File: config.mk
export PLATFORM = asap7
export DESIGN_NAME = fetch_queue_flat
export DESIGN_NICKNAME = d
export VERILOG_FILES = /design/src/rtl/cpu_types_pkg.sv /design/src/rtl/fetch_queue_if.sv /design/src/rtl/fetch_buffer.sv /design/src/rtl/fetch_queue.sv /design/src/flat_wrapper.sv
export SDC_FILE = /design/constraint.sdc
export NUM_CORES = 1
export LEC_CHECK = 0
export BUFFER_PORTS_ARGS = -buffer_cell BUFx2_ASAP7_75t_R
export CAP_MARGIN = 20
export CORE_ASPECT_RATIO = 1.1
export CORE_UTILIZATION = 26
export CORNER = BC
export DETAILED_ROUTE_END_ITERATION = 16
export PLACE_DENSITY = 0.44
export SYNTH_ARGS = -nofsm -noshare
export SYNTH_HDL_FRONTEND = slang
export SYNTH_SLANG_ARGS = --single-unit
File: constraint.sdc
# times in ps, capacitances in fF
create_clock -name CLK -period 910 [get_ports CLK]
set_clock_uncertainty 15 [all_clocks]
set_input_delay 182 -clock CLK [delete_from_list [all_inputs] [get_ports CLK]]
set_output_delay 182 -clock CLK [all_outputs]
set_load 1 [all_outputs]
File: src/rtl/cpu_types_pkg.sv
// cpu_types_pkg: shared datapath word and fetch-entry types
package cpu_types_pkg;
  typedef logic [31:0] word_t;
  typedef struct packed {
    word_t pc;
    word_t instr;
  } fetch_entry_t;
  localparam word_t PC_STEP = 32'd4;
endpackage

File: src/rtl/fetch_queue_if.sv
// fetch_queue_if: imem request/response, redirect/halt control and decode-side queue head
interface fetch_queue_if
  import cpu_types_pkg::*;
#(
  parameter int DEPTH = 4
);
  localparam int CW = $clog2(DEPTH) + 1;
  logic          imemREN;
  word_t         imemaddr;
  logic          ihit;
  word_t         imemload;
  logic          redirect;
  word_t         redirect_pc;
  logic          halt;
  logic          deq;
  logic          valid;
  word_t         instr;
  word_t         instr_pc;
  word_t         npc;
  logic [CW-1:0] count;
  modport master (
    input  ihit, imemload, redirect, redirect_pc, halt, deq,
    output imemREN, imemaddr, valid, instr, instr_pc, npc, count
  );
  modport slave (
    output ihit, imemload, redirect, redirect_pc, halt, deq,
    input  imemREN, imemaddr, valid, instr, instr_pc, npc, count
  );
endinterface

File: src/rtl/fetch_buffer.sv
// fetch_buffer: DEPTH-entry FIFO of fetch entries with flush; storage is not reset, only pointers
module fetch_buffer
  import cpu_types_pkg::*;
#(
  parameter int DEPTH = 4,
  localparam int AW = $clog2(DEPTH),
  localparam int CW = AW + 1
) (
  input  logic         CLK,
  input  logic         nRST,
  input  logic         push_i,
  input  logic         pop_i,
  input  logic         flush_i,
  input  fetch_entry_t din_i,
  output fetch_entry_t head_o,
  output logic         valid_o,
  output logic [CW-1:0] count_o
);
  fetch_entry_t  mem_q [DEPTH];
  logic [AW-1:0] rd_q, rd_d, wr_q, wr_d;
  logic [CW-1:0] cnt_q, cnt_d;
  logic          do_push, do_pop;
  always_comb begin
    do_push = push_i & !flush_i & (cnt_q != CW'(DEPTH));
    do_pop  = pop_i & !flush_i & (cnt_q != '0);
    rd_d    = flush_i ? '0 : rd_q + AW'(do_pop);
    wr_d    = flush_i ? '0 : wr_q + AW'(do_push);
    cnt_d   = flush_i ? '0 : cnt_q + CW'(do_push) - CW'(do_pop);
  end
  always_ff @(posedge CLK) begin
    if (!nRST) begin
      rd_q  <= '0;
      wr_q  <= '0;
      cnt_q <= '0;
    end else begin
      rd_q  <= rd_d;
      wr_q  <= wr_d;
      cnt_q <= cnt_d;
    end
  end
  always_ff @(posedge CLK) begin
    if (do_push) mem_q[wr_q] <= din_i;
  end
  assign head_o  = mem_q[rd_q];
  assign valid_o = cnt_q != '0;
  assign count_o = cnt_q;
endmodule

File: src/rtl/fetch_queue.sv
// fetch_queue: fetch PC owner issuing imem reads and buffering returned words for decode
module fetch_queue
  import cpu_types_pkg::*;
#(
  parameter word_t PC_INIT = 32'h0,
  parameter int    DEPTH   = 4
) (
  input logic CLK,
  input logic nRST,
  fetch_queue_if.master fq
);
  localparam int CW = $clog2(DEPTH) + 1;
  word_t         pc_q, pc_d;
  fetch_entry_t  entry, head;
  logic          push, has;
  logic [CW-1:0] cnt;
  always_comb begin
    fq.imemREN = nRST & !fq.halt & !fq.redirect & (cnt < CW'(DEPTH));
    push       = fq.ihit & fq.imemREN;
    entry      = '{pc: pc_q, instr: fq.imemload};
    pc_d       = fq.redirect ? {fq.redirect_pc[31:2], 2'b00} : (push ? pc_q + PC_STEP : pc_q);
  end
  always_ff @(posedge CLK) begin
    if (!nRST) pc_q <= PC_INIT;
    else       pc_q <= pc_d;
  end
  fetch_buffer #(.DEPTH(DEPTH)) u_buf (
    .CLK     (CLK),
    .nRST    (nRST),
    .push_i  (push),
    .pop_i   (fq.deq),
    .flush_i (fq.redirect),
    .din_i   (entry),
    .head_o  (head),
    .valid_o (has),
    .count_o (cnt)
  );
  // head fields read as zero when empty so stale storage never leaks out
  assign fq.imemaddr = pc_q;
  assign fq.valid    = has;
  assign fq.instr    = has ? head.instr : '0;
  assign fq.instr_pc = has ? head.pc : '0;
  assign fq.npc      = has ? head.pc + PC_STEP : '0;
  assign fq.count    = cnt;
endmodule

File: src/flat_wrapper.sv
// flat-port wrapper written by rule: the top's interface ports become plain ports
module fetch_queue_flat import cpu_types_pkg::*;
#(
  parameter word_t PC_INIT = 32'h0,
  parameter int    DEPTH   = 4
)
  (CLK, nRST, fq_ihit, fq_imemload, fq_redirect, fq_redirect_pc, fq_halt, fq_deq, fq_imemREN, fq_imemaddr, fq_valid, fq_instr, fq_instr_pc, fq_npc, fq_count);
  fetch_queue_if #(.DEPTH(DEPTH)) fq_i ();
  input logic CLK;
  input logic nRST;
  input wire logic [$bits(fq_i.ihit)-1:0] fq_ihit;
  input wire logic [$bits(fq_i.imemload)-1:0] fq_imemload;
  input wire logic [$bits(fq_i.redirect)-1:0] fq_redirect;
  input wire logic [$bits(fq_i.redirect_pc)-1:0] fq_redirect_pc;
  input wire logic [$bits(fq_i.halt)-1:0] fq_halt;
  input wire logic [$bits(fq_i.deq)-1:0] fq_deq;
  output wire logic [$bits(fq_i.imemREN)-1:0] fq_imemREN;
  output wire logic [$bits(fq_i.imemaddr)-1:0] fq_imemaddr;
  output wire logic [$bits(fq_i.valid)-1:0] fq_valid;
  output wire logic [$bits(fq_i.instr)-1:0] fq_instr;
  output wire logic [$bits(fq_i.instr_pc)-1:0] fq_instr_pc;
  output wire logic [$bits(fq_i.npc)-1:0] fq_npc;
  output wire logic [$bits(fq_i.count)-1:0] fq_count;
  assign fq_i.ihit = fq_ihit;
  assign fq_i.imemload = fq_imemload;
  assign fq_i.redirect = fq_redirect;
  assign fq_i.redirect_pc = fq_redirect_pc;
  assign fq_i.halt = fq_halt;
  assign fq_i.deq = fq_deq;
  assign fq_imemREN = fq_i.imemREN;
  assign fq_imemaddr = fq_i.imemaddr;
  assign fq_valid = fq_i.valid;
  assign fq_instr = fq_i.instr;
  assign fq_instr_pc = fq_i.instr_pc;
  assign fq_npc = fq_i.npc;
  assign fq_count = fq_i.count;
  fetch_queue #(.PC_INIT(PC_INIT), .DEPTH(DEPTH)) u_core (.CLK(CLK), .nRST(nRST), .fq(fq_i));
endmodule
File: asap7_excerpts/config.mk
# Excerpt of asap7/config.mk
# The design's config.mk overrides what is set with ?=.
export DONT_USE_CELLS          = *x1p*_ASAP7* *xp*_ASAP7*
export DONT_USE_CELLS          += SDF* ICG*
export MIN_ROUTING_LAYER       ?= M2
export MIN_CLK_ROUTING_LAYER   ?= M4
export MAX_ROUTING_LAYER       ?= M7
File: asap7_excerpts/tech.lef
# Excerpt of asap7/lef/asap7_tech_1x_201209.lef
LAYER M2
  TYPE ROUTING ;
  DIRECTION HORIZONTAL ;
  WIDTH 0.018 ;
  PITCH 0.045 0.036 ;
END M2
LAYER M3
  TYPE ROUTING ;
  DIRECTION VERTICAL ;
  PITCH 0.036 ;
  WIDTH 0.018 ;
END M3
LAYER M4
  TYPE ROUTING ;
  DIRECTION HORIZONTAL ;
  PITCH 0.048 ;
  WIDTH 0.024 ;
END M4
LAYER M5
  TYPE ROUTING ;
  DIRECTION VERTICAL ;
  PITCH 0.048 ;
  WIDTH 0.024 ;
END M5
LAYER M6
  TYPE ROUTING ;
  DIRECTION HORIZONTAL ;
  PITCH 0.064 ;
  WIDTH 0.032 ;
END M6
LAYER M7
  TYPE ROUTING ;
  DIRECTION VERTICAL ;
  PITCH 0.064 ;
  WIDTH 0.032 ;
  TYPE ROUTING ;
  DIRECTION VERTICAL ;
END M7
# Excerpt of asap7/lef/asap7sc7p5t_28_R_1x_220121a.lef
SITE asap7sc7p5t
  CLASS CORE ;
  SIZE 0.054 BY 0.270 ;
END asap7sc7p5t
File: asap7_excerpts/setRC.tcl
# Excerpt of asap7/setRC.tcl
# kohm/um and fF/um, for estimates until the routed wires are extracted.
set_layer_rc -layer M2 -resistance 4.62311E-02 -capacitance 1.84542E-01
set_layer_rc -layer M3 -resistance 3.63251E-02 -capacitance 1.53955E-01
set_layer_rc -layer M4 -resistance 2.03083E-02 -capacitance 1.89434E-01
set_layer_rc -layer M5 -resistance 1.93005E-02 -capacitance 1.71593E-01
set_layer_rc -layer M6 -resistance 1.18619E-02 -capacitance 1.76146E-01
set_layer_rc -layer M7 -resistance 1.25311E-02 -capacitance 1.47030E-01
set_wire_rc -signal -resistance 3.23151E-02 -capacitance 1.73323E-01
set_wire_rc -clock -resistance 5.13971E-02 -capacitance 1.44549E-01
File: asap7_excerpts/cells.lib
/* Parts of the Liberty data used for synthesis and timing (excerpt, values as in the source).
   Cells: for some kinds of gate, the type with the most instances after synthesis (run 1). It also
   covers part of the worst setup path after layout (run 1). Some of that path's arcs have their
   delay table, with only the index points near the path's slews and loads. Of an arc's conditions,
   only those that set its delay on the path are kept. Units and nominal conditions, the same in
   each file, are given once. Everything else is left out. */
/* asap7/lib/NLDM/asap7sc7p5t_AO_RVT_FF_nldm_211120.lib.gz */
library (asap7sc7p5t_AO_RVT_FF_nldm_211120) {
  delay_model : table_lookup;
  capacitive_load_unit (1,ff);
  leakage_power_unit : "1pW";
  time_unit : "1ps";
  voltage_unit : "1V";
  nom_temperature : 0;
  nom_voltage : 0.77;
  operating_conditions (PVT_0P77V_0C) {
    process : 1;
    temperature : 0;
    voltage : 0.77;
  }
  cell (AO21x1_ASAP7_75t_R) {
    area : 0.08748;
    leakage_power () {
      value : 82.0151;
    }
    pin (Y) {
      direction : output;
      function : "(A1 * A2) + (B)";
    }
    pin (A1) {
      direction : input;
      capacitance : 0.620008;
      rise_capacitance : 0.620008;
      fall_capacitance : 0.611597;
    }
    pin (A2) {
      direction : input;
      capacitance : 0.634173;
      rise_capacitance : 0.634173;
      fall_capacitance : 0.634001;
    }
    pin (B) {
      direction : input;
      capacitance : 0.634463;
      rise_capacitance : 0.626818;
      fall_capacitance : 0.634463;
    }
  }
}
/* asap7/lib/NLDM/asap7sc7p5t_INVBUF_RVT_FF_nldm_220122.lib.gz */
library (asap7sc7p5t_INVBUF_RVT_FF_nldm_211120) {
  lu_table_template (delay_template_7x7_x1) {
    variable_1 : input_net_transition;
    variable_2 : total_output_net_capacitance;
  }
  cell (BUFx16f_ASAP7_75t_R) {
    area : 0.32076;
    pin (Y) {
      direction : output;
      function : "A";
      timing () {
        related_pin : "A";
        timing_sense : positive_unate;
        timing_type : combinational;
        cell_fall (delay_template_7x7_x1) {
          index_1 ("80, 160, 320");
          index_2 ("46.08, 92.16, 184.32");
          values ( \
            "40.2297, 48.6164, 64.4996", \
            "50.755, 59.3218, 75.3226", \
            "65.7906, 74.7823, 90.9031" \
          );
        }
      }
    }
    pin (A) {
      direction : input;
      capacitance : 2.5975;
      rise_capacitance : 2.59713;
      fall_capacitance : 2.5975;
    }
  }
}
/* asap7/lib/NLDM/asap7sc7p5t_OA_RVT_FF_nldm_211120.lib.gz */
library (asap7sc7p5t_OA_RVT_FF_nldm_211120) {
  lu_table_template (delay_template_7x7_x1) {
    variable_1 : input_net_transition;
    variable_2 : total_output_net_capacitance;
  }
  cell (OA211x2_ASAP7_75t_R) {
    area : 0.11664;
    pin (Y) {
      direction : output;
      function : "(A1 * B * C) + (A2 * B * C)";
      timing () {
        related_pin : "B";
        timing_sense : positive_unate;
        timing_type : combinational;
        when : "(A1 * !A2 * C)";
        cell_rise (delay_template_7x7_x1) {
          index_1 ("20, 40");
          index_2 ("1.44, 2.88");
          values ( \
            "23.1398, 26.0131", \
            "26.4805, 29.3783" \
          );
        }
      }
    }
    pin (A1) {
      direction : input;
      capacitance : 0.541166;
      rise_capacitance : 0.536639;
      fall_capacitance : 0.541166;
    }
    pin (A2) {
      direction : input;
      capacitance : 0.570419;
      rise_capacitance : 0.570067;
      fall_capacitance : 0.570419;
    }
    pin (B) {
      direction : input;
      capacitance : 0.437017;
      rise_capacitance : 0.437017;
      fall_capacitance : 0.430291;
    }
    pin (C) {
      direction : input;
      capacitance : 0.447261;
      rise_capacitance : 0.447261;
      fall_capacitance : 0.439142;
    }
  }
  cell (OA21x2_ASAP7_75t_R) {
    area : 0.10206;
    leakage_power () {
      value : 118.393;
    }
    pin (Y) {
      direction : output;
      function : "(A1 * B) + (A2 * B)";
    }
    pin (A1) {
      direction : input;
      capacitance : 0.618357;
      rise_capacitance : 0.61012;
      fall_capacitance : 0.618357;
    }
    pin (A2) {
      direction : input;
      capacitance : 0.64849;
      rise_capacitance : 0.64849;
      fall_capacitance : 0.648421;
    }
    pin (B) {
      direction : input;
      capacitance : 0.636321;
      rise_capacitance : 0.636321;
      fall_capacitance : 0.629252;
    }
  }
}
/* asap7/lib/NLDM/asap7sc7p5t_SIMPLE_RVT_FF_nldm_211120.lib.gz */
library (asap7sc7p5t_SIMPLE_RVT_FF_nldm_250407) {
  lu_table_template (delay_template_7x7) {
    variable_1 : input_net_transition;
    variable_2 : total_output_net_capacitance;
  }
  cell (AND2x4_ASAP7_75t_R) {
    area : 0.1458;
    pin (Y) {
      direction : output;
      function : "(A * B)";
      timing () {
        related_pin : "B";
        timing_sense : positive_unate;
        timing_type : combinational;
        cell_rise (delay_template_7x7) {
          index_1 ("5, 10");
          index_2 ("2.88, 5.76");
          values ( \
            "14.0492, 16.5452", \
            "15.5063, 17.9984" \
          );
        }
      }
    }
    pin (A) {
      direction : input;
      capacitance : 1.12829;
      rise_capacitance : 1.12829;
      fall_capacitance : 1.10568;
    }
    pin (B) {
      direction : input;
      capacitance : 1.0873;
      rise_capacitance : 1.08537;
      fall_capacitance : 1.0873;
    }
  }
  cell (NAND2x1_ASAP7_75t_R) {
    area : 0.08748;
    cell_leakage_power : 73.0228;
    leakage_power () {
      value : 73.0228;
    }
    pin (Y) {
      direction : output;
      function : "(!A) + (!B)";
    }
    pin (A) {
      direction : input;
      capacitance : 1.07898;
      rise_capacitance : 1.07898;
      fall_capacitance : 1.04531;
    }
    pin (B) {
      direction : input;
      capacitance : 1.08055;
      rise_capacitance : 1.07894;
      fall_capacitance : 1.08055;
    }
  }
  cell (XOR2x2_ASAP7_75t_R) {
    area : 0.16038;
    pin (Y) {
      direction : output;
      function : "(A * !B) + (!A * B)";
      timing () {
        related_pin : "B";
        timing_sense : non_unate;
        timing_type : combinational;
        cell_rise (delay_template_7x7) {
          index_1 ("20, 40, 80");
          index_2 ("1.44, 2.88");
          values ( \
            "28.3523, 30.9757", \
            "32.7811, 35.3928", \
            "39.2371, 41.8523" \
          );
        }
      }
    }
    pin (A) {
      direction : input;
      capacitance : 0.995826;
      rise_capacitance : 0.918719;
      fall_capacitance : 0.995826;
    }
    pin (B) {
      direction : input;
      capacitance : 1.08174;
      rise_capacitance : 1.08174;
      fall_capacitance : 1.0752;
    }
  }
}
/* asap7/lib/NLDM/asap7sc7p5t_SEQ_RVT_FF_nldm_220123.lib */
library (asap7sc7p5t_SEQ_RVT_FF_nldm_220123) {
  lu_table_template (delay_template_7x7) {
    variable_1 : input_net_transition;
    variable_2 : total_output_net_capacitance;
  }
  cell (DFFHQNx1_ASAP7_75t_R) {
    area : 0.2916;
    leakage_power () {
      value : 150.698;
    }
    pin (QN) {
      direction : output;
      function : "IQN";
    }
    pin (CLK) {
      direction : input;
      capacitance : 0.52201;
      rise_capacitance : 0.517449;
      fall_capacitance : 0.52201;
    }
    pin (D) {
      direction : input;
      capacitance : 0.62135;
      rise_capacitance : 0.62135;
      fall_capacitance : 0.619256;
    }
    ff (IQN,IQNN) {
      clocked_on : "CLK";
      next_state : "!D";
    }
  }
  cell (DFFHQNx3_ASAP7_75t_R) {
    area : 0.32076;
    pin (QN) {
      direction : output;
      function : "IQN";
      timing () {
        related_pin : "CLK";
        timing_sense : non_unate;
        timing_type : rising_edge;
        cell_fall (delay_template_7x7) {
          index_1 ("10, 20, 40");
          index_2 ("46.08, 92.16");
          values ( \
            "97.8487, 135.27", \
            "100.596, 138.019", \
            "104.538, 141.963" \
          );
        }
      }
    }
    pin (CLK) {
      direction : input;
      capacitance : 0.522174;
      rise_capacitance : 0.518012;
      fall_capacitance : 0.522174;
    }
    pin (D) {
      direction : input;
      capacitance : 0.621641;
      rise_capacitance : 0.621641;
      fall_capacitance : 0.619516;
    }
    ff (IQN,IQNN) {
      clocked_on : "CLK";
      next_state : "!D";
    }
  }
}
---- Yosys cells after proc, flatten, opt, wreduce, memory -nomap -nowiden ----
Memory sizes are Yosys's and may differ from the RTL's. A register that Yosys moved wholly into a read port is not among the register bits.
Index checks and enable logic that the tools add are counted.
operators by class
  add/sub/neg operators ................... 6
  order comparisons ....................... 1
  eq/ne operators ......................... 1
  mux-type cells .......................... 8
  bitwise gates (word level) .............. 9
  reduce and logical (&&, ||, !) cells .... 5
operator list
  operator                                                          number
  32-bit two-way mux                                                5
  32-bit by 3-bit adder with 32-bit output (second input constant)  2
  1-bit bitwise AND                                                 8
  2-bit by 1-bit adder with 2-bit output                            2
  3-bit by 1-bit adder with 3-bit output                            1
  3-bit < comparator (second input constant)                        1
  3-bit inequality test (second input constant)                     1
  3-bit nonzero test                                                1
  3-bit by 1-bit subtractor with 3-bit output                       1
  1-bit zero test                                                   2
  1-bit two-way mux                                                 2
  2-bit two-way mux                                                 1
  2-bit nonzero test                                                1
  2-bit OR reduction                                                1
  1-bit inverter                                                    1
word-level totals
  flip-flop bits (word level) ............. 39
  RAM bits ................................ 256
  bits of input ports ..................... 70
  logic and storage cells ................. 36
  memories ................................ 1
memory list
  name                depth  width  read ports  clocked after Yosys merged registers in  write ports  line                source
  u_core.u_buf.mem_q  4      64     1           1                                        1            fetch_buffer.sv:19  fetch_entry_t mem_q [DEPTH];

---- Longest topological paths before layout ----
Gate-level depths: netlist (run 1).
  depth in word-level cells ............... 9
  mapped depth ............................ 10

---- By module ----
Synthesis (run 1) repeated with hierarchy kept, for this count alone.
unflattened totals
  cell total of the unflattened synthesis .. 1820
  area, all modules ....................... 232.901 µm²
modules (own cells, without submodules)
  module        instances  cells each  area an instance (µm²)  sequential area each (µm²)
  fetch_buffer  1          1393        185.560                 76.691
  fetch_queue   1          427         47.341                  8.748

---- Least setup slack after synthesis (run 1) ----
OpenSTA, ideal clock, no wires.
  kind .................................... reg2out
  start ................................... reg, netlist name u_core.u_buf.rd_q[1]
  end ..................................... out fq_npc[24]
  data arrival time ....................... 243.9 ps
  slack ................................... 469.1 ps
  stages on the path, launching flop included .. 11
  buffers on the path ..................... 3
  cells stage by stage .................... DFFHQNx1 -> BUFx6f -> BUFx12f -> NAND2x1 -> OA211x2 -> OA222x2 -> AND4x1 -> BUFx6f -> AND4x2 -> XOR2x2 -> AND2x4
RTL lines
  what              line                source
  end: declaration  flat_wrapper.sv:22  output wire logic [$bits(fq_i.npc)-1:0] fq_npc;

---- Use of the excerpt's cells after synthesis (run 1) ----
cells by type
  cell                           number  total area (µm²)
  DFFHQNx1                       285     83.106
  NAND2x1                        230     20.120
  OA21x2                         180     18.371
  AO21x1                         164     14.347
  OA211x2                        111     12.947
  XOR2x2                         7       1.123
  AND2x4                         2       0.292
  types not in the excerpt (33)  721     60.769
  total                          1700    211.075

---- Worst setup path after layout (run 1), arc by arc ----
Extracted parasitics: loads include the wires, and delays are computed at the effective capacitance, not at the whole load.
start of the path
  kind .................................... reg2out
  clock arrival at the launching flip-flop .. 66.4 ps
arc by arc
  cell      timing arc  transitions  input wire delay (ps)  input slew (ps)  output load (fF)  cell delay (ps)
  DFFHQNx3  CLK->QN     rise->fall   0.0                    12.4             54.73             88.7
  BUFx6f    A->Y        fall->fall   12.8                   128.8            41.48             38.8
  BUFx16f   A->Y        fall->fall   23.5                   84.5             61.79             35.3
  NAND2x1   A->Y        fall->rise   47.6                   150.8            0.50              29.3
  OA211x2   B->Y        rise->rise   0.0                    29.0             1.72              25.1
  OA22x2    A1->Y       rise->rise   0.2                    14.2             4.23              23.7
  AND4x2    C->Y        rise->rise   0.8                    17.6             5.18              34.9
  AND4x1    C->Y        rise->rise   1.1                    25.0             5.15              37.2
  XOR2x2    B->Y        rise->rise   2.5                    40.0             1.12              32.2
  AND2x4    B->Y        rise->rise   0.1                    8.4              0.62              13.1
  BUFx2     A->Y        rise->rise   0.0                    9.2              1.20              13.7
at the end point
  data arrival time ....................... 527.0 ps
  required time ........................... 713.0 ps
  slack ................................... 186.0 ps

==> summary.md, run 1 <==
| Metric | Value |
|---|---|
| Min Hold Slack | `26.7 ps` |
| Yosys cell types | `40` |
| Path type of the worst setup path | `register to output port` |
| Hold Buf Count CTS | `0` |
| Worst IR drop on VDD | `2160 µV` |
| Endpoints failing hold | `0` |
| Relative slew slack | `0.291` |
| Port buffer count | `194` |
| Layout-stage area growth over the synthesis result | `11.0%` |
| Clock root cell | `BUFx8_ASAP7_75t_R` |
| Via count of the first global-routing pass | `13700` |
| Sequential group share of total power | `0.464` |
| Crit path DAT | `527 ps` |
| Clock Power Share | `0.360` |
| Maximum number of pins on one net before global-route repair | `107` |
| Via count | `14700` |
| Number of CTS-inserted buffers | `19` |
| Maximum cell stage delay along the critical path | `89 ps` |
| Maximum fanout count along the critical path | `66` |
| Cell-internal power | `911 µW` |
| Number of warnings printed during yosys synthesis | `1` |
| Area enclosed by the die boundary | `930 µm²` |
| Vias per inst | `7.03` |
| CP delay by family, top | `simple AND/OR/NAND/NOR gates` |
| CTS clock-pin slew for the worst setup and hold paths | `13 ps` |
| Clock insertion delay at the later pin of the skew report | `68 ps` |
| Drt initial violations | `276` |
| Transition time at the pin with the least slew margin | `227 ps` |
| Max Cap Viol | `0` |
| Die W | `29.2 µm` |
| Switching pwr | `311 µW` |
| Placed Cells incl. Taps | `2058` |
| Final antenna-violating net count | `0` |
| Effective utilization at floorplan | `0.262` |
| CTS-repair resized insts | `0` |
| Count of buffers added by post-CTS timing repair for setup | `0` |
| Global-route wire length before repair | `7970 µm` |
| Post-synthesis average cell area | `0.124 µm²` |
| Count of buffering cells on the critical path with inverters included | `3` |
| TritonCTS clock tree | `done` |
| Number of placement rows | `110` |
| Total of endpoints with negative setup slack in the final report | `0` |
| Levels on crit path | `10` |
| Standard cell with the maximum stage delay on the critical path | `DFFHQNx3_ASAP7_75t_R` |
| Number of synthesized register bits | `285` |
| Final clock period utilization by the worst path | `0.796` |
| Number of buffers on the longest clock path | `3` |
| Routability cong. | `0.533` |
| Fraction of layout cells with a size suffix above 1 | `0.428` |
| Ports placed on the boundary | `203` |
| RSZ-0062 raised after global routing | `no` |
| Total clock sinks | `285` |
| Fraction of the core area covered by cells at the end of the flow | `0.291` |
| Setup TNS Final | `0 ps` |
| Sequential cell area | `83.1 µm²` |
| Filler cell count | `3659` |
| Most instantiated flip-flop cell in the synthesis netlist | `DFFHQNx1_ASAP7_75t_R` |
| Switching Fraction | `0.255` |
| Area taken by multi-input logic gates | `111 µm²` |
| Static leakage | `161 nW` |
| Total wire length after detailed routing | `5420 µm` |
| Register-to-Register Path Depth | `6` |
| Min Clock Period, post-route | `724 ps` |
| Final slew viol count | `0` |
| Element type at the critical path end | `output port` |
| Async set-reset flop share out of synthesis | `0` |
| All-layer global routing usage | `0.0683` |
| Post-Synthesis Cell Area | `211 µm²` |
| Worst-path cell chain | `BUFx6f, BUFx16f, NAND2x1, OA211x2, OA22x2, AND4x2, AND4x1, XOR2x2, AND2x4, BUFx2` |
| Estimated wirelength of the detail-placed design | `3590 µm` |
| Fmax | `1.38 GHz` |
| Global route total overflow | `0` |
| Fin cells | `2093` |
| Final Net Count | `1875` |
| Core area | `805 µm²` |
| Pwr Density | `5220 nW/µm²` |
| Element type at the critical path start | `register` |
| Diodes inserted | `0` |
| Status | `finished, final reports clean` |
| Kind of path behind the tightest hold check | `register to register` |
| Sequential fraction of the synthesis area | `0.394` |
| Average wire length per cell after detail routing | `2.59 µm` |
| Number of cells on the worst hold path | `1` |
| # H-tree levels | `1` |
| First-pass detailed-route iteration total | `4` |
| Die height | `31.9 µm` |
| Residual DRC count | `0` |
| Part of the power in combinational logic | `0.176` |
| Post-synthesis cell count | `1700` |
| Required time at the endpoint of the critical path | `713 ps` |
==> cell usage after synthesis, drive strengths merged (5+ instances only) <==
| cell | n | area [µm²] |
|---|---|---|
| DFFHQN | 285 | 83.1 |
| NAND2 | 230 | 20.1 |
| OA21 | 180 | 18.4 |
| AO21 | 164 | 14.3 |
| INV | 163 | 7.14 |
| AND2 | 145 | 12.8 |
| BUF | 128 | 10.0 |
| OA211 | 111 | 12.9 |
| NOR2 | 85 | 7.44 |
| OR2 | 47 | 4.11 |
| AND3 | 27 | 2.48 |
| OR3 | 16 | 1.40 |
| AO32 | 15 | 1.75 |
| AO211 | 12 | 2.80 |
| XNOR2 | 12 | 1.92 |
| AND4 | 11 | 1.15 |
| OAI21 | 9 | 1.05 |
| AOI21 | 8 | 0.933 |
| OR4 | 8 | 0.816 |
| OR5 | 7 | 0.816 |
| XOR2 | 7 | 1.12 |
| OA22 | 5 | 0.729 |
==> registers in the layout, summed over array words and instances, names as in the netlist <==
| name | count |
|---|---|
| u_core.u_buf.mem_q | 248 |
| u_core.fq.imemaddr | 30 |
| u_core.u_buf.count_o | 3 |
| u_core.u_buf.rd_q | 2 |
| u_core.u_buf.wr_q | 2 |
==> area by class of cell <==
| cell class | instances | area share |
|---|---|---|
| timing repair buffer | 207 | 0.0677 |
| inverter | 163 | 0.0306 |
| clock buffer | 30 | 0.0345 |
| tap | 276 | 0.0344 |
| multi-input combinational | 1123 | 0.474 |
| sequential | 285 | 0.355 |
| tie | 6 | 0.00112 |
| clock inverter | 3 | 0.00324 |
==> worst reg2reg max path: stages (launching register included) <==
cell,delay (ps)
DFFHQNx1_ASAP7_75t_R,56
INVx1_ASAP7_75t_R,14
OR5x1_ASAP7_75t_R,90
OR3x2_ASAP7_75t_R,107
BUFx3_ASAP7_75t_R,74
NAND2x1_ASAP7_75t_R,36
OA21x2_ASAP7_75t_R,18
==> logic make-up (layout without fill, tap and decap cells) <==
family          after synthesis  count (layout)  share of synthesized area
compound gates              522             522                      0.264
xor+xnor                     19              19                     0.0144
buf+inv                     291             403                     0.0812
flops                       285             285                      0.394
other cells                   1               6                   0.000207
simple gates                582             582                      0.246
==> cell usage in the layout, fill, tap and decap left out, drive strengths merged, types with 3 or more instances in the layout <==
cell    instances
OAI21           9
OR5             7
AND3           27
OA21          180
OA222           4
AO211          12
TIELO           6
OA22            5
AND4           11
AO22            4
NOR2           85
DFFHQN        285
NAND2         230
AOI22           3
OR3            16
AO221           3
AND2          145
INV           164
AO32           15
OA211         111
XNOR2          12
AOI21           8
OR2            47
BUF           237
OR4             8
XOR2            7
AO21          164
==> power groups by stage <==
stage               Combinational, mW  Sequential [mW]  Clock (mW)
floorplan                       0.183            0.580           0
global placement                0.215            0.582           0
detailed placement              0.216            0.583           0
CTS                             0.217            0.568       0.450
global route                    0.227            0.570       0.463
finish                          0.215            0.568       0.440
==> metrics by stage <==
stage,area [µm²],setup slack (ps),total power [mW]
2_1_floorplan,211,469,0.763
3_3_place_gp,225,265,0.798
3_5_place_dp,225,258,0.799
4_1_cts,234,243,1.23
5_1_grt,234,156,1.26
6_report,234,186,1.22
==> layer usage <==
| layer | routed length [µm] | up-vias | share of wire | global-route usage |
|---|---|---|---|---|
| M1 | - | 5847 | - | - |
| M2 | 2430 | 8150 | 0.45 | 0.168 |
| M3 | 2540 | 597 | 0.47 | 0.138 |
| M4 | 317 | 126 | 0.059 | 0.0151 |
| M5 | 126 | 0 | 0.023 | 0.0108 |
| M6 | 0 | 0 | 0 | 0 |
| M7 | 0 | - | 0 | 0 |
==> final timing paths <==
kind / from / slack [ps] / endpoint
max: u_core.u_buf.rd_q[1] / 186 / fq_npc[30]
min: u_core.fq.imemaddr[29] / 27 / u_core.u_buf.mem_q[2][61]
max reg2reg: u_core.u_buf.count_o[2] / 491 / u_core.u_buf.mem_q[3][49]
min reg2reg: u_core.fq.imemaddr[29] / 27 / u_core.u_buf.mem_q[2][61]
Power figures use the tool's default switching activity.
==> run 2, diff against run 1 <==
Settings changed: ABC_AREA set to 1, PLACE_DENSITY 0.44 to 0.45.
Clock period 910 ps to 640 ps, I/O delays scaled along.
==> summary.md, run 2 <==
| Metric | Value |
|---|---|
| Biggest area consumer among synthesized cells | `DFFHQNx1_ASAP7_75t_R` |
| Final clock period utilization by the worst path | `0.906` |
| Via count | `15900` |
| First-pass detailed-route iteration total | `4` |
| Die height | `33.3 µm` |
| Fraction of layout cells with a size suffix above 1 | `0.310` |
| CTS clock-pin slew for the worst setup and hold paths | `16 ps` |
| Drt initial violations | `149` |
| Routability cong. | `0.535` |
| Estimated wirelength of the detail-placed design | `4160 µm` |
| Final antenna-violating net count | `0` |
| Global route total overflow | `0` |
| Number of CTS-inserted buffers | `18` |
| Part of the power in combinational logic | `0.210` |
| Hold Buf Count CTS | `0` |
| Total of endpoints with negative setup slack in the final report | `0` |
| Relative slew slack | `0.117` |
| Maximum number of pins on one net before global-route repair | `128` |
| Vias per inst | `7.10` |
| Port buffer count | `194` |
| Number of synthesized register bits | `285` |
| Leading cell types by total area after synthesis | `DFFHQNx1_ASAP7_75t_R, NAND2x1_ASAP7_75t_R, OA21x2_ASAP7_75t_R` |
| Global-route wire length before repair | `8850 µm` |
| Min-Delay Endpoint | `u_core.u_buf.count_o[2]` |
| Area enclosed by the die boundary | `1010 µm²` |
| Post-layout total power | `1.69 mW` |
| Element type at the critical path start | `register` |
| Count of buffers added by post-CTS timing repair for setup | `0` |
| Clock root cell | `BUFx8_ASAP7_75t_R` |
| Post-Synthesis Cell Area | `232 µm²` |
| Sequential fraction of the synthesis area | `0.359` |
| Total clock sinks | `285` |
| Diodes inserted | `0` |
| Status | `finished, final reports clean` |
| Most flops, register | `u_core.u_buf.mem_q` |
| Async set-reset flop share out of synthesis | `0` |
| Switching pwr | `496 µW` |
| Via count of the first global-routing pass | `14800` |
| Residual DRC count | `0` |
| Worst IR drop on VDD | `2360 µV` |
| RSZ-0062 raised after global routing | `no` |
| Transition time at the pin with the least slew margin | `283 ps` |
| Layout-stage area growth over the synthesis result | `8.74%` |
| Min-delay src | `u_core.u_buf.count_o[2]` |
| Most common cell after layout, fill and taps aside | `NAND2x1_ASAP7_75t_R` |
| Sequential group share of total power | `0.463` |
| Final Net Count | `2011` |
| All-layer global routing usage | `0.0698` |
| Required time at the endpoint of the critical path | `497 ps` |
| Largest register FFs | `248` |
| Yosys cell types | `40` |
| Final slew viol count | `0` |
| Maximum fanout count along the critical path | `127` |
| Static leakage | `163 nW` |
| Ports placed on the boundary | `203` |
| Post-synthesis average cell area | `0.127 µm²` |
| Crit path DAT | `437 ps` |
| Portion of synthesized cell area occupied by the leading cell type | `0.359` |
| Internal reg-to-reg setup slack | `309 ps` |
| Setup TNS Final | `0 ps` |
| Max Cap Viol | `0` |
| Switching Fraction | `0.293` |
| Critical path startpoint | `u_core.u_buf.rd_q[0]` |
| Average wire length per cell after detail routing | `2.66 µm` |
| Number of cells on the worst hold path | `1` |
| Commonest cells post-synth | `NAND2x1_ASAP7_75t_R, DFFHQNx1_ASAP7_75t_R, OA21x2_ASAP7_75t_R` |
| Most instantiated flip-flop cell in the synthesis netlist | `DFFHQNx1_ASAP7_75t_R` |
| Element type at the critical path end | `output port` |
| Register-to-Register Path Depth | `6` |
| Commonest non-fill, non-tap cells in the layout | `NAND2x1_ASAP7_75t_R, DFFHQNx1_ASAP7_75t_R, OA21x2_ASAP7_75t_R` |
| Kind of path behind the tightest hold check | `register to register` |
| Fmax | `1.72 GHz` |
| Clock insertion delay at the later pin of the skew report | `70 ps` |
| Total wire length after detailed routing | `5970 µm` |
| Min Clock Period, post-route | `580 ps` |
| Endpoints failing hold | `0` |
| Clock Power Share | `0.327` |
| Number of warnings printed during yosys synthesis | `1` |
| TritonCTS clock tree | `done` |
| Effective utilization at floorplan | `0.263` |
| Reg-to-reg critical path startpoint | `u_core.u_buf.count_o[2]` |
| Core area | `882 µm²` |
| CTS-repair resized insts | `0` |
| Number of placement rows | `115` |
| Post-synthesis cell count | `1824` |
| Die W | `30.5 µm` |
| # H-tree levels | `1` |
| Most common cell in the synthesized netlist | `NAND2x1_ASAP7_75t_R` |
| Worst r2r dst | `u_core.u_buf.mem_q[2][29]` |
| Pwr Density | `6720 nW/µm²` |
| Number of buffers on the longest clock path | `3` |
| Cell-internal power | `1.20 mW` |
| Path type of the worst setup path | `register to output port` |
-- run 2: cell types whose count changed after synthesis, sizes merged, moves of 14 or more --
cell,previous run,this run
NOR2,85,273
OR2,47,2
NAND2,230,338
AOI21,8,70
NAND3,2,16
OA21,180,266
INV,163,86
OAI22,0,23
OA211,111,1
OAI21,9,83
AND2,145,28
-- run 2: layout make-up --
type | instances | area [µm²]
tie cells | 6 | 0.262
clock buffers | 25 | 6.42
fillers | 4079 | 630
multi-input cells | 1328 | 132
flip-flops and latches | 285 | 83.1
clock inverters | 6 | 1.12
repair buffers | 216 | 16.7
inverters | 86 | 4.20
well taps | 288 | 8.40
-- run 2: cells by family after synthesis --
family,share of synthesized area
simple gates,0.280
compound gates,0.285
flops,0.359
buf+inv,0.0732
xor+xnor,0.00346
other cells,0.000189
-- run 2: metal layers --
layer | share of wire | vias to the layer above | routed length [µm] | global-route usage
M7 | 0 | - | 0 | 0
M6 | 0 | 0 | 0 | 0
M5 | 0.018 | 0 | 106 | 0.00940
M4 | 0.083 | 116 | 493 | 0.0222
M3 | 0.47 | 645 | 2820 | 0.140
M2 | 0.43 | 8908 | 2550 | 0.167
M1 | - | 6238 | - | -
-- run 2: metrics by stage --
step / area [µm²] / worst slack, ps / std cells / hold WS [ps] / util
2_1_floorplan: 232 / 269 / 1829 / 22.4 / -
6_report: 252 / 60.1 / 2240 / 24.9 / 0.286
5_1_grt: 252 / 46.0 / 2240 / 25.7 / 0.286
3_3_place_gp: 244 / 154 / 2209 / 23.8 / 0.277
4_1_cts: 252 / 72.0 / 2240 / 24.8 / 0.286
3_5_place_dp: 244 / 148 / 2209 / 24.5 / 0.277
-- run 2: power groups by stage --
stage / Sequential, mW / Combinational, mW / Clock [mW]
after floorplan: 0.803 / 0.305 / 0
after global placement: 0.806 / 0.357 / 0
after detailed placement: 0.807 / 0.358 / 0
after CTS: 0.784 / 0.359 / 0.565
after global routing: 0.786 / 0.375 / 0.584
final: 0.784 / 0.355 / 0.554
-- run 2: how the worst max path moves through the flow --
| stage | end | cells after the start |
|---|---|---|
| after floorplan | fq_npc[26] | 13 |
| after global placement | fq_npc[26] | 12 |
| after detailed placement | fq_npc[26] | 12 |
| after CTS | fq_npc[26] | 12 |
| after global routing | fq_npc[26] | 11 |
| final | fq_npc[26] | 11 |
-- run 2: critical path, cell delays in order, from the launching register on --
cell	delay, ps
DFFHQNx3_ASAP7_75t_R	61
INVx11_ASAP7_75t_R	26
NOR2x1_ASAP7_75t_R	38
OAI22x1_ASAP7_75t_R	34
NOR2x1_ASAP7_75t_R	23
NAND2x1_ASAP7_75t_R	22
NOR2x1_ASAP7_75t_R	16
NAND2x2_ASAP7_75t_R	14
NOR2x2_ASAP7_75t_R	10
NOR2x2_ASAP7_75t_R	10
NOR2x2_ASAP7_75t_R	8
BUFx2_ASAP7_75t_R	14
==> run 3, diff against run 2 <==
Settings changed: SYNTH_HIERARCHICAL set to 1, SYNTH_MINIMUM_KEEP_SIZE set to 0.
==> summary.md, run 3 <==
| Metric | Value |
|---|---|
| Pwr Density | `6710 nW/µm²` |
| Sequential fraction of the synthesis area | `0.362` |
| Post-Synthesis Cell Area | `236 µm²` |
| Endpoints failing hold | `0` |
| Commonest non-fill, non-tap cells in the layout | `AO21x1_ASAP7_75t_R, DFFHQNx1_ASAP7_75t_R, OAI21x1_ASAP7_75t_R` |
| Maximum fanout count along the critical path | `52` |
| Kind of path behind the tightest hold check | `register to register` |
| Routed M4 length | `442 µm` |
| Commonest cells post-synth | `AO21x1_ASAP7_75t_R, DFFHQNx1_ASAP7_75t_R, OAI21x1_ASAP7_75t_R` |
| Final Worst Setup Slack | `61.1 ps` |
| Standard cell with the maximum stage delay on the critical path | `DFFHQNx2_ASAP7_75t_R` |
| Worst-path cell chain | `BUFx3, AO21x1, AO21x1, NAND2x1, AND2x2, AND3x1, NAND2x1, INVx1, NAND2x1, XOR2x2, NOR2x1, BUFx2` |
| Element type at the critical path start | `register` |
| Total clock sinks | `293` |
| Post-layout total power | `1.71 mW` |
| Async set-reset flop share out of synthesis | `0` |
| # H-tree levels | `1` |
| Clock root cell | `BUFx8_ASAP7_75t_R` |
| First-pass detailed-route iteration total | `4` |
| Post-route design area | `254 µm²` |
| Die W | `30.7 µm` |
| Total wire length after detailed routing | `6460 µm` |
| Min Clock Period, post-route | `579 ps` |
| Number of synthesized register bits | `293` |
| Path type of the worst setup path | `register to output port` |
| Most common cell in the synthesized netlist | `AO21x1_ASAP7_75t_R` |
| Final antenna-violating net count | `0` |
| Fraction of layout cells with a size suffix above 1 | `0.201` |
| Element type at the critical path end | `output port` |
| Number of buffers on the longest clock path | `3` |
| Register-to-Register Path Depth | `12` |
| Post-placement worst setup slack | `135 ps` |
| CTS-repair resized insts | `0` |
| Global-route wire length before repair | `9520 µm` |
| Most prevalent standard cell on the critical path | `NAND2x1_ASAP7_75t_R` |
| Static leakage | `158 nW` |
| Worst IR drop on VDD | `2530 µV` |
| Average wire length per cell after detail routing | `2.84 µm` |
| Layout-stage area growth over the synthesis result | `7.94%` |
| Fmax | `1.73 GHz` |
| Internal reg-to-reg setup slack | `208 ps` |
| Relative slew slack | `0.324` |
| Setup TNS Final | `0 ps` |
| Via count | `17000` |
| Yosys cell types | `34` |
| Port buffer count | `198` |
| Portion of synthesized cell area occupied by the leading cell type | `0.362` |
| Final slew viol count | `0` |
| Ports placed on the boundary | `203` |
| Most common cell after layout, fill and taps aside | `AO21x1_ASAP7_75t_R` |
| Hold Buf Count CTS | `0` |
| Drt initial violations | `294` |
| Die height | `33.6 µm` |
| Effective utilization at floorplan | `0.263` |
| Via count of the first global-routing pass | `16200` |
| Largest register FFs | `256` |
| Leading cell types by total area after synthesis | `DFFHQNx1_ASAP7_75t_R, AO21x1_ASAP7_75t_R, OAI21x1_ASAP7_75t_R` |
| Clock insertion delay at the later pin of the skew report | `70 ps` |
| Min Hold Slack | `27.8 ps` |
| TritonCTS clock tree | `done` |
| Final Net Count | `2043` |
| Routability cong. | `0.539` |
| Number of CTS-inserted buffers | `18` |
| Fraction of the core area covered by cells at the end of the flow | `0.283` |
| Number of placement rows | `116` |
| Status | `finished, final reports clean` |
| Maximum cell stage delay along the critical path | `68 ps` |
| Fin cells | `2275` |
| Post-synthesis average cell area | `0.125 µm²` |
| Critical Path Sink | `fq_npc[13]` |
| Critical path startpoint | `u_core/u_buf/rd_q[1]` |
| Top metal layer carrying routed signals | `M5` |
| Placed Cells incl. Taps | `2241` |
| Core area | `898 µm²` |
| Most instantiated flip-flop cell in the synthesis netlist | `DFFHQNx1_ASAP7_75t_R` |
| Vias per inst | `7.46` |
| Worst r2r dst | `u_core/u_buf/mem_q[2][17]` |
| Length of routed wiring on M2 | `2720 µm` |
| Area enclosed by the die boundary | `1030 µm²` |
| Required time at the endpoint of the critical path | `497 ps` |
| Total of endpoints with negative setup slack in the final report | `0` |
| RSZ-0062 raised after global routing | `no` |
| Final clock period utilization by the worst path | `0.905` |
| Diodes inserted | `0` |
| Maximum number of pins on one net before global-route repair | `130` |
| Biggest area consumer among synthesized cells | `DFFHQNx1_ASAP7_75t_R` |
| Reg-to-reg critical path startpoint | `u_core/u_buf/count_o[2]` |
| Standard cell area after detailed placement | `246 µm²` |
| Crit path DAT | `436 ps` |
| Max Cap Viol | `0` |
| Count of buffers added by post-CTS timing repair for setup | `0` |
| Residual DRC count | `0` |
| Wire length on M3 | `3160 µm` |
| Number of warnings printed during yosys synthesis | `34` |
| Post-synthesis cell count | `1881` |
| All-layer global routing usage | `0.0739` |
| Estimated wirelength of the detail-placed design | `4110 µm` |
| CTS clock-pin slew for the worst setup and hold paths | `13 ps` |
| Transition time at the pin with the least slew margin | `216 ps` |
| Most flops, register | `u_core/u_buf/mem_q` |
| Global route total overflow | `0` |
[run 3: cell count changes in the layout (fill, tap and decap cells not counted), moves of 23 or more]
cell,delta
AO21x1_ASAP7_75t_R,+376
OA21x2_ASAP7_75t_R,-254
OAI21x1_ASAP7_75t_R,+197
NAND2x1_ASAP7_75t_R,-183
NOR2x1_ASAP7_75t_R,-175
AND2x2_ASAP7_75t_R,+55
INVx1_ASAP7_75t_R,+49
AOI21x1_ASAP7_75t_R,-24
OAI22x1_ASAP7_75t_R,-23
[run 3: cell families after synthesis]
kind of cell | count (synthesis) | share of synthesized area
AOI/OAI and AO/OA | 895 | 0.380
xor gates and xnor gates | 12 | 0.00816
adders and majority gates | 1 | 0.000866
buffers and inverters | 286 | 0.0897
DFF | 293 | 0.362
other | 1 | 0.000186
and+or+nand+nor | 393 | 0.159
[run 3: critical path: cells and delay by family, from the launching register on]
kind            cells  cell delay [ps]
compound gates      2               47
xor+xnor            1               26
buf+inv             3               96
flops               1               68
simple gates        6              111
[run 3: worst min path at each step]
stage,startpoint,end,cells past startpoint
2_1_floorplan,u_core/u_buf/mem_q[0][0],u_core/u_buf/mem_q[0][0],2
3_3_place_gp,u_core/u_buf/mem_q[0][10],u_core/u_buf/mem_q[0][10],2
6_report,u_core/u_buf/mem_q[3][35],u_core/u_buf/mem_q[3][35],2
5_1_grt,u_core/u_buf/mem_q[1][8],u_core/u_buf/mem_q[1][8],2
3_5_place_dp,u_core/u_buf/mem_q[1][11],u_core/u_buf/mem_q[1][11],2
4_1_cts,u_core/u_buf/mem_q[1][11],u_core/u_buf/mem_q[1][11],2
[run 3: power breakdown]
group	switching, mW	internal [mW]	total [mW]
clock	0.258	0.333	0.591
sequential	0.0280	0.764	0.792
combinational	0.175	0.149	0.324
[run 3: area by class of cell]
| cell class | instances | area (µm²) |
|---|---|---|
| fillers | 4217 | 644 |
| multi-input cells | 1301 | 129 |
| flip-flops and latches | 293 | 85.5 |
| repair buffers | 219 | 17.1 |
| well taps | 291 | 8.49 |
| clock buffers | 31 | 7.67 |
| inverters | 135 | 6.12 |
| tie cells | 4 | 0.175 |
| clock inverters | 1 | 0.146 |
[run 3: metal layers]
metal  vias to the layer above  track usage
M7                           -            0
M2                        9515        0.176
M6                           0            0
M5                           0       0.0102
M1                        6554            -
M4                         126       0.0170
M3                         779        0.154
